## config.mk

```make
export PLATFORM = asap7
export DESIGN_NAME = tap_collector
export DESIGN_NICKNAME = d
export VERILOG_FILES = /design/src/rtl/tap_collector_pkg.sv /design/src/rtl/tap_out_reg.sv /design/src/rtl/tap_collector.sv
export SDC_FILE = /design/constraint.sdc
export NUM_CORES = 1
export LEC_CHECK = 0
export BUFFER_PORTS_ARGS = -buffer_cell BUFx2_ASAP7_75t_R
export CORE_UTILIZATION = 29
export CORNER = BC
export DETAILED_ROUTE_END_ITERATION = 8
export HOLD_SLACK_MARGIN = 3.0
export PLACE_DENSITY = 0.46
export SKIP_CTS_REPAIR_TIMING = 1
export SYNTH_ARGS = -nofsm -noshare
export SYNTH_HDL_FRONTEND = slang
export SYNTH_SLANG_ARGS = --single-unit
```

## constraint.sdc

```tcl
# times in ps, capacitances in fF
create_clock -name clk -period 205 [get_ports clk]
set_input_delay 10.25 -clock clk [delete_from_list [all_inputs] [get_ports clk]]
set_output_delay 10.25 -clock clk [all_outputs]
set_load 1 [all_outputs]
```

## src/rtl/tap_collector_pkg.sv

```systemverilog
// Shared constants and types for the tap collector: sample width default,
// group size and the lane-index width used by the collect stage.
package tap_collector_pkg;

  localparam int unsigned DATA_W_DEF = 13;
  localparam int unsigned LANES_C    = 4;
  localparam int unsigned IDX_W      = 2;

  typedef enum logic [1:0] {
    OUT_EMPTY     = 2'd0,
    OUT_FULL      = 2'd1,
    OUT_FULL_PEND = 2'd2
  } out_state_e;

endpackage

```

## src/rtl/tap_out_reg.sv

```systemverilog
// Output register plus one-deep pending slot for completed groups; presents
// groups with valid/ready and back-pressures the collector while full.
module tap_out_reg
  import tap_collector_pkg::*;
#(
  parameter int unsigned DATA_W = DATA_W_DEF
) (
  input  logic                        clk,
  input  logic                        rst_n,
  input  logic [LANES_C*DATA_W-1:0]   grp_data,
  input  logic [2:0]                  grp_count,
  input  logic                        grp_valid,
  output logic [LANES_C*DATA_W-1:0]   out_data,
  output logic [2:0]                  out_count,
  output logic                        out_valid,
  input  logic                        out_ready,
  output logic                        pending
);

  out_state_e state, state_n;
  logic       load_new;
  logic       load_pend;
  logic       drain;

  logic [LANES_C*DATA_W-1:0] pend_data;
  logic [2:0]                pend_count;

  always_ff @(posedge clk) begin
    if (!rst_n) state <= OUT_EMPTY;
    else        state <= state_n;
  end

  always_comb begin
    state_n   = state;
    load_new  = 1'b0;
    load_pend = 1'b0;
    drain     = 1'b0;
    case (state)
      OUT_EMPTY: begin
        if (grp_valid) begin
          load_new = 1'b1;
          state_n  = OUT_FULL;
        end
      end
      OUT_FULL: begin
        // A new group and a consumed one on the same edge swap with no bubble.
        if (grp_valid) begin
          if (out_ready) begin
            load_new = 1'b1;
          end else begin
            load_pend = 1'b1;
            state_n   = OUT_FULL_PEND;
          end
        end else if (out_ready) begin
          state_n = OUT_EMPTY;
        end
      end
      OUT_FULL_PEND: begin
        if (out_ready) begin
          drain   = 1'b1;
          state_n = OUT_FULL;
        end
      end
      default: state_n = OUT_EMPTY;
    endcase
  end

  always_ff @(posedge clk) begin
    if (!rst_n) begin
      out_data   <= '0;
      out_count  <= '0;
      pend_data  <= '0;
      pend_count <= '0;
    end else begin
      if (load_new) begin
        out_data  <= grp_data;
        out_count <= grp_count;
      end else if (drain) begin
        out_data  <= pend_data;
        out_count <= pend_count;
      end
      if (load_pend) begin
        pend_data  <= grp_data;
        pend_count <= grp_count;
      end
    end
  end

  assign out_valid = (state != OUT_EMPTY);
  assign pending   = (state == OUT_FULL_PEND);

endmodule

```

## src/rtl/tap_collector.sv

```systemverilog
// Gathers serial samples into groups of four (or fewer on in_last), zero-pads
// unfilled lanes and hands each group to the output register.
module tap_collector
  import tap_collector_pkg::*;
#(
  parameter int unsigned DATA_W = DATA_W_DEF,
  parameter int unsigned LANES  = LANES_C
) (
  input  logic              clk,
  input  logic              rst_n,
  input  logic [DATA_W-1:0] in_data,
  input  logic              in_valid,
  input  logic              in_last,
  output logic              in_ready,
  output logic [DATA_W-1:0] out_a,
  output logic [DATA_W-1:0] out_b,
  output logic [DATA_W-1:0] out_c,
  output logic [DATA_W-1:0] out_d,
  output logic [2:0]        out_count,
  output logic              out_valid,
  input  logic              out_ready
);

  if (LANES != LANES_C) begin : g_lanes_check
    $error("tap_collector: LANES must be 4");
  end

  logic [IDX_W-1:0]          idx;
  logic [DATA_W-1:0]         lane_q [LANES_C];
  logic                      accept;
  logic                      complete;
  logic                      pending;
  logic [LANES_C*DATA_W-1:0] grp_data;
  logic [2:0]                grp_count;
  logic [LANES_C*DATA_W-1:0] out_data;

  assign in_ready = rst_n & ~pending;
  assign accept   = in_valid & in_ready;
  assign complete = accept & (in_last | (idx == IDX_W'(LANES_C - 1)));

  // The completing sample is merged in directly; lanes above it read zero,
  // so stale collect registers from an earlier group never leak out.
  always_comb begin
    grp_data = '0;
    for (int unsigned i = 0; i < LANES_C; i++) begin
      if (IDX_W'(i) < idx)       grp_data[i*DATA_W +: DATA_W] = lane_q[i];
      else if (IDX_W'(i) == idx) grp_data[i*DATA_W +: DATA_W] = in_data;
    end
  end

  assign grp_count = {1'b0, idx} + 3'd1;

  always_ff @(posedge clk) begin
    if (!rst_n) begin
      idx    <= '0;
      lane_q <= '{default: '0};
    end else if (accept) begin
      lane_q[idx] <= in_data;
      idx         <= complete ? '0 : idx + 1'b1;
    end
  end

  tap_out_reg #(
    .DATA_W (DATA_W)
  ) u_out_reg (
    .clk       (clk),
    .rst_n     (rst_n),
    .grp_data  (grp_data),
    .grp_count (grp_count),
    .grp_valid (complete),
    .out_data  (out_data),
    .out_count (out_count),
    .out_valid (out_valid),
    .out_ready (out_ready),
    .pending   (pending)
  );

  assign out_a = out_data[0*DATA_W +: DATA_W];
  assign out_b = out_data[1*DATA_W +: DATA_W];
  assign out_c = out_data[2*DATA_W +: DATA_W];
  assign out_d = out_data[3*DATA_W +: DATA_W];

endmodule

```

==> qor.tcl, run 1 <==
set qor(outcome) {finished clean}
set qor(worst_setup_slack_after_layout_ps) 7.69
set qor(fin_crit_ps) 197
set qor(h-tree-depth) 4
set qor(remaining_drc_errors) 0
set qor(avgViaCountPerCell) 7.21
set qor(placed_area_um2) 115
set qor(cts.reportedPaths.clkPinSlew_ps) 13
set qor(timing.critical_path.slowest_cell_delay_ps) 56
set qor(share_clk_of_total_power) 0.508
set qor(first_global_vias) 6892
set qor(synth-seq-cells) 153
set qor(ir_drop_uv) 7000
set qor(placement.io_buffers) 74
set qor(grt_overflow_total) 0
set qor(area_share_of_the_largest_cell_type_after_synthesis) 0.409
set qor(syn_inst) 866
set qor(dr.first_iter.drc_count) 243
set qor(final_max_slew_viol_count) 0
set qor(comb_power_frac) 0.079
set qor(setup_total_negative_slack_ps) 0
set qor(timing.critical_path.from_type) {register}
set qor(routed-via-count) 8008
set qor(rrSetupSlack_ps) 8
set qor(fin_skew_ps) 4.00
set qor(mostFrequentLayoutCell) {DFFHQNx1}
set qor(post-route-cell-area_um2) 126
set qor(cts_sinks) 153
set qor(routed_wire_length_per_instance_um) 2.65
set qor(worst-slew-pin-transition_ps) 97.5
set qor(antenna_cells) 0
set qor(drt_first_pass_iters) 4
set qor(period_share) 0.962
set qor(timing.critical_path.to_type) {register}
set qor(p_per_area_nw_per_um2) 22500
set qor(timing.hold.ws_ps) 4.31
set qor(sequentialPowerShare) 0.412
set qor(critical_path_class) {register to register}
set qor(synth_top_cell_by_area) {DFFHQNx1}
set qor(root_buffer) {BUFx4}
set qor(netSwitchingPower_mw) 0.621
set qor(report.final.setup_viol) 0
set qor(dp_slack_ps) 9.30
set qor(maximum_number_of_pins_on_one_net_before_global_route_repair) 94
set qor(placeableCoreArea_um2) 371
set qor(max_cap_violations) 0
set qor(layout_common_cells) {DFFHQNx1 (153), INVx1 (125), BUFx2 (121)}
set qor(worst_hold_path_type) {primary input to register}
set qor(first_pass_grt_wire_length_um) 4000
set qor(worstSkewPairLatency_ps) 64
set qor(ys.warnings.count) 1
set qor(arrival_time_of_the_worst_setup_path_ps) 255
set qor(crit_chain) {OR2x2, AO221x1, BUFx6f, OA211x2, OA21x2}
set qor(wirelength_um) 2940
set qor(timing.max_slew.rel_slack) 0.695
set qor(syn-mean-instance-area_um2) 0.126
set qor(grt_util_all_layers) 0.0707
set qor(core.rowCount) 71
set qor(dieWidth_um) 21.4
set qor(clockBufferDepth) 2
set qor(p_sw_frac) 0.220
set qor(synth-seq-area-share) 0.409
set qor(crit_required_ps) 263
set qor(cellLeakagePower_nw) 86.9
set qor(drive_above_1_share) 0.406
set qor(post-dp-hpwl_um) 1690
set qor(grt_setup_unrepaired) {no}
set qor(area_growth_pct) 15.2
set qor(post_synth_instance_area_um2) 109
set qor(final_nets) 974
set qor(placedCellCount) 1035
set qor(floorplan.die.height_um) 21.4
set qor(cts_tree) {done}
set qor(critPathSlowestCell) {DFFHQNx1}
set qor(die_area_um2) 458
set qor(final_hold_viol_count) 0
set qor(numCtsBuffers) 17
set qor(start_util) 0.294
set qor(boundaryPins) 75
set qor(achievable-frequency_mhz) 5070
set qor(routabilityCongestion) 0.528
set qor(syn-num-nets) 884
set qor(cell_internal_pwr_mw) 2.21
set qor(finalNonFillerCells) 1111
set qor(cp_max_fo) 31
set qor(synth.top_cells.by_area) {DFFHQNx1 (41%), OA211x2 (7.7%), OA21x2 (6.7%), NAND2x1 (5.8%), INVx1 (5.1%)}
set qor(synth_cell_type_count) 27
set qor(detail-route-antenna-nets) 0
-- sequential cells by signal, indices dropped and copies added, names as in the netlist --
signal                cells
u_out_reg.pend_data      52
u_out_reg.out_data       52
u_out_reg.pend_count      3
lane_q                   39
u_out_reg.state           2
idx                       2
u_out_reg.out_count       3
-- per-layer routing --
layer	share of wire	wire length [um]	vias to the layer above	GRT usage
M7	0	0	-	0
M6	0	0	0	0
M5	0.014	41	0	0.0128
M4	0.061	179	55	0.0215
M3	0.47	1390	341	0.135
M2	0.45	1330	4463	0.175
M1	-	-	3149	-
-- kinds of logic after synthesis --
family	Yosys count	share of synthesized area
XOR/XNOR	1	0.00147
AO/OA/AOI/OAI	244	0.260
flip-flops	153	0.409
buffers and inverters	209	0.116
AND/OR/NAND/NOR	259	0.214
-- final cells by class --
| type | count | area (um2) |
|---|---|---|
| Clock buffer | 29 | 6.84 |
| Clock inverter | 3 | 0.248 |
| Fill cell | 1747 | 245 |
| Inverter | 128 | 5.64 |
| Multi-Input combinational cell | 504 | 51.9 |
| Sequential cell | 153 | 44.6 |
| Tap cell | 142 | 4.14 |
| Timing Repair Buffer | 152 | 12.3 |
-- critical path, delay by kind of cell (launching register included) --
| kind | cells | cell delay [ps] |
|---|---|---|
| compound gates | 3 | 79 |
| flops | 1 | 56 |
| simple gates | 1 | 30 |
| buf+inv | 1 | 23 |
-- path summary, 6_finish.rpt --
kind	start	end	depth (start not counted)
hold reg to reg	u_out_reg.pend_count[1]	u_out_reg.out_count[1]	2
setup / recovery	idx[0]	u_out_reg.out_count[0]	5
setup reg to reg	idx[0]	u_out_reg.out_count[0]	5
hold / removal	in_data[6]	u_out_reg.out_data[45]	4
-- stage by stage --
step                power, mW  utilization
finish                   2.83        0.339
global route             2.89        0.339
global placement         1.41        0.311
detailed placement       1.40        0.311
CTS                      2.82        0.331
floorplan                1.36            -
-- synth_stat cells, drive strengths merged --
| library cell | instances |
|---|---|
| AND2 | 29 |
| AND3 | 58 |
| AND4 | 39 |
| AO21 | 41 |
| AO211 | 2 |
| AO221 | 15 |
| AO32 | 26 |
| AOI211 | 1 |
| BUF | 81 |
| DFFHQN | 153 |
| INV | 128 |
| NAND2 | 73 |
| NAND3 | 1 |
| NOR2 | 29 |
| OA21 | 72 |
| OA211 | 72 |
| OA31 | 13 |
| OAI22 | 2 |
| OR2 | 15 |
| OR3 | 14 |
| OR4 | 1 |
| XNOR2 | 1 |
-- power groups by stage --
stage	combinational (mW)	clock, mW	sequential, mW
after detailed placement	0.202	0	1.20
final	0.225	1.44	1.17
after global placement	0.202	0	1.20
after floorplan	0.156	0	1.20
after CTS	0.203	1.45	1.17
after global routing	0.237	1.49	1.17
(Power assumes the default switching activity.)
==> run 2, diff against run 1 <==
Settings changed: ABC_AREA set to 1, PLACE_DENSITY 0.46 to 0.54.
==> qor.tcl, run 2 <==
set qor(first_global_vias) 7530 ;# was 6892
set qor(max_cap_violations) 0 ;# unchanged
set qor(floorplan.die.height_um) 22.9 ;# was 21.4 um
set qor(h-tree-depth) 4 ;# unchanged
set qor(die_area_um2) 523 ;# was 458 um2
set qor(crit_required_ps) 254 ;# was 263 ps
set qor(timing.critical_path.to_type) {register} ;# unchanged
set qor(dieWidth_um) 22.9 ;# was 21.4 um
set qor(number_of_cells_on_the_worst_reg_to_reg_path) 7 ;# was 5
set qor(p_per_area_nw_per_um2) 18300 ;# was 22500 nW/um2
set qor(postLayoutCoreUtil) 0.341 ;# was 0.339
set qor(fin_crit_ps) 203 ;# was 197 ps
set qor(synth_top_cell_by_area) {DFFHQNx1} ;# unchanged
set qor(timing.critical_path.max_delay_family) {simple AND/OR/NAND/NOR gates} ;# was compound AO/OA/AOI/OAI gates
set qor(final_nets) 1134 ;# was 974
set qor(num-fill-cells) 2062 ;# was 1747
set qor(dp_slack_ps) -0.466 ;# was 9.30 ps
set qor(boundaryPins) 75 ;# unchanged
set qor(synth-seq-cells) 153 ;# unchanged
set qor(routabilityCongestion) 0.536 ;# was 0.528
set qor(post-dp-hpwl_um) 1890 ;# was 1690 um
set qor(report.final.setup_viol) 0 ;# unchanged
set qor(worstSkewPairLatency_ps) 64 ;# about the same
set qor(wl_m2_um) 1310 ;# was 1330 um
set qor(root_buffer) {BUFx4} ;# unchanged
set qor(timing.hold.ws_ps) 3.77 ;# was 4.31 ps
set qor(routed-via-count) 8769 ;# was 8008
set qor(avgViaCountPerCell) 6.83 ;# was 7.21
set qor(syn-mean-instance-area_um2) 0.129 ;# was 0.126 um2
set qor(timing.critical_path.from_type) {register} ;# unchanged
set qor(worstSetupPathDepth) 7 ;# was 5
set qor(synth-seq-area-share) 0.353 ;# was 0.409
set qor(first_pass_grt_wire_length_um) 4270 ;# was 4000 um
set qor(syn_inst) 983 ;# was 866
set qor(biggestRegsByFlops) {u_out_reg.out_data x52, u_out_reg.pend_data x52, lane_q x39} ;# unchanged
set qor(regToRegStartpoint) {u_out_reg.state[0]} ;# was idx[0]
set qor(cell_depth_of_the_worst_min_delay_path) 6 ;# was 4
set qor(design_power_total_mw) 2.70 ;# was 2.83 mW
set qor(hold-path-endpoint) {idx[0]} ;# was u_out_reg.out_data[45]
set qor(critical_path_class) {register to register} ;# unchanged
set qor(synth_commonest_cells) {AOI21x1 (180), INVx1 (171), DFFHQNx1 (153), NAND3x1 (111), NOR2x1 (77)} ;# was DFFHQNx1 (153), INVx1 (126), NAND2x1 (72), OA211x2 (72), OA21x2 (72)
set qor(grt_overflow_total) 0 ;# unchanged
set qor(synth_top_flop_cell) {DFFHQNx1} ;# unchanged
set qor(synth.top_cells.by_area) {DFFHQNx1 (35%), AOI21x1 (17%), NAND3x1 (14%), INVx1 (5.9%), OAI21x1 (5.4%)} ;# was DFFHQNx1 (41%), OA211x2 (7.7%), OA21x2 (6.7%), NAND2x1 (5.8%), INVx1 (5.1%)
set qor(grt_util_all_layers) 0.0649 ;# was 0.0707
set qor(syn-num-nets) 1001 ;# was 884
set qor(antenna_cells) 0 ;# unchanged
set qor(drive_above_1_share) 0.266 ;# was 0.406
set qor(worst_hold_path_type) {primary input to register} ;# unchanged
set qor(layout_common_cells) {AOI21x1 (180), INVx1 (169), DFFHQNx1 (149), BUFx2 (133), NAND3x1 (108)} ;# was DFFHQNx1 (153), INVx1 (125), BUFx2 (121)
set qor(cellLeakagePower_nw) 96.1 ;# was 86.9 nW
set qor(outcome) {finished clean} ;# unchanged
set qor(synth.most_common_cell) {AOI21x1} ;# was DFFHQNx1
set qor(period_share) 0.991 ;# was 0.962
set qor(remaining_drc_errors) 0 ;# unchanged
set qor(grt.m3_usage) 0.118 ;# was 0.135
set qor(grt_setup_unrepaired) {yes} ;# was no
set qor(clockBufferDepth) 2 ;# unchanged
set qor(cts.reportedPaths.clkPinSlew_ps) 14 ;# was 13 ps
set qor(ir_drop_uv) 6400 ;# was 7000 uV
set qor(fin_skew_ps) 4.35 ;# was 4.00 ps
set qor(asyncSetResetFlopFracSynth) 0 ;# unchanged
set qor(wirelength_um) 2990 ;# was 2940 um
set qor(cts_tree) {done} ;# unchanged
set qor(cp_max_fo) 42 ;# was 31
set qor(drt_first_pass_iters) 3 ;# was 4
set qor(worst-slew-pin-transition_ps) 185 ;# was 97.5 ps
set qor(detail-route-antenna-nets) 0 ;# unchanged
set qor(area_share_of_the_largest_cell_type_after_synthesis) 0.353 ;# was 0.409
set qor(rrSetupSlack_ps) 2 ;# was 8 ps
set qor(timing.max_slew.rel_slack) 0.422 ;# was 0.695
set qor(crit_chain) {INVx2, OAI21x1, NOR2x2, NAND3x2, BUFx24, NAND3x1, AOI21x1} ;# was OR2x2, AO221x1, BUFx6f, OA211x2, OA21x2
set qor(wl_m4_um) 215 ;# was 179 um
set qor(final_max_slew_viol_count) 0 ;# unchanged
set qor(m2_use_gr) 0.167 ;# was 0.175
set qor(dr.first_iter.drc_count) 148 ;# was 243
set qor(timing.critical_path.slowest_cell_delay_ps) 50 ;# was 56 ps
set qor(maximum_number_of_pins_on_one_net_before_global_route_repair) 69 ;# was 94
set qor(routed_wire_length_per_instance_um) 2.33 ;# was 2.65 um
set qor(arrival_time_of_the_worst_setup_path_ps) 252 ;# was 255 ps
set qor(grt_use_m4) 0.0208 ;# was 0.0215
set qor(mostFrequentLayoutCell) {AOI21x1} ;# was DFFHQNx1
set qor(post_synth_instance_area_um2) 126 ;# was 109 um2
set qor(min_from) {in_last} ;# was in_data[6]
set qor(cp.buffers_inverters) 2 ;# was 1
set qor(wl_m3_um) 1430 ;# was 1390 um
set qor(core.rowCount) 77 ;# was 71
set qor(placement.io_buffers) 74 ;# unchanged
set qor(achievable-frequency_mhz) 4920 ;# was 5070 MHz
set qor(start_util) 0.292 ;# was 0.294
set qor(area_growth_pct) 16.9 ;# was 15.2%
set qor(synth_cell_type_count) 23 ;# was 27
set qor(worst_setup_slack_after_layout_ps) 1.86 ;# was 7.69 ps
set qor(ys.warnings.count) 1 ;# unchanged
set qor(placeableCoreArea_um2) 433 ;# was 371 um2
set qor(critPathSlowestCell) {DFFHQNx2} ;# was DFFHQNx1
set qor(cts_sinks) 153 ;# unchanged
set qor(gr-max-usage-layer) {M2} ;# unchanged
set qor(crit-reg2reg-capture) {u_out_reg.out_data[34]} ;# was u_out_reg.out_count[0]
set qor(numCtsBuffers) 17 ;# unchanged
set qor(final_hold_viol_count) 0 ;# unchanged
[run 2: worst max-delay path by stage]
stage	start	slack [ps]	end
final	u_out_reg.state[0]	2	u_out_reg.out_data[34]
after floorplan	u_out_reg.state[0]	5	lane_q[42]
after CTS	u_out_reg.state[0]	-6	u_out_reg.out_data[34]
after global routing	u_out_reg.state[0]	-4	u_out_reg.out_data[34]
after detailed placement	u_out_reg.state[0]	-0.5	u_out_reg.out_data[36]
after global placement	u_out_reg.state[0]	-6	u_out_reg.out_data[36]
[run 2: layout make-up]
cell class / instances / area [um2] / share of cell area
multi-input combinational: 575 / 68.2 / 0.461
sequential: 153 / 44.7 / 0.302
timing repair buffer: 195 / 16.8 / 0.114
inverter: 174 / 7.73 / 0.0523
clock buffer: 25 / 5.41 / 0.0366
tap: 154 / 4.49 / 0.0304
clock inverter: 7 / 0.539 / 0.00365
[run 2: metrics by stage]
| stage | cell area (um2) | TNS [ps] | std cells |
|---|---|---|---|
| after floorplan | 126 | 0 | 983 |
| after global placement | 137 | -57.7 | 1187 |
| after detailed placement | 137 | -1.32 | 1187 |
| after CTS | 143 | -100 | 1219 |
| after global routing | 148 | -37.8 | 1283 |
| final | 148 | 0 | 1283 |
[run 2: logic make-up after synthesis]
| kind of cell | share of synthesized area |
|---|---|
| compound gates | 0.298 |
| buf+inv | 0.112 |
| simple gates | 0.238 |
| flops | 0.353 |
[run 2: where the power goes]
group          leakage (nW)  switching [mW]  internal, mW
clock                  5.58           0.472         0.762
combinational          65.1           0.198         0.108
sequential             25.4         0.00893          1.15
total                  96.1           0.678          2.02
[run 2: worst register-to-register path, stage by stage, from the launching register on]
cell and delay (ps):
DFFHQNx2 50, INVx2 10, OAI21x1 13, NOR2x2 20, NAND3x2 20, BUFx24 26
NAND3x1 39, AOI21x1 11
[run 2: metal layers]
metal | vias to the layer above | part of all wire
M7 | - | 0
M6 | 0 | 0
M5 | 0 | 0.013
M4 | 56 | 0.072
M3 | 338 | 0.48
M2 | 4909 | 0.44
M1 | 3466 | -
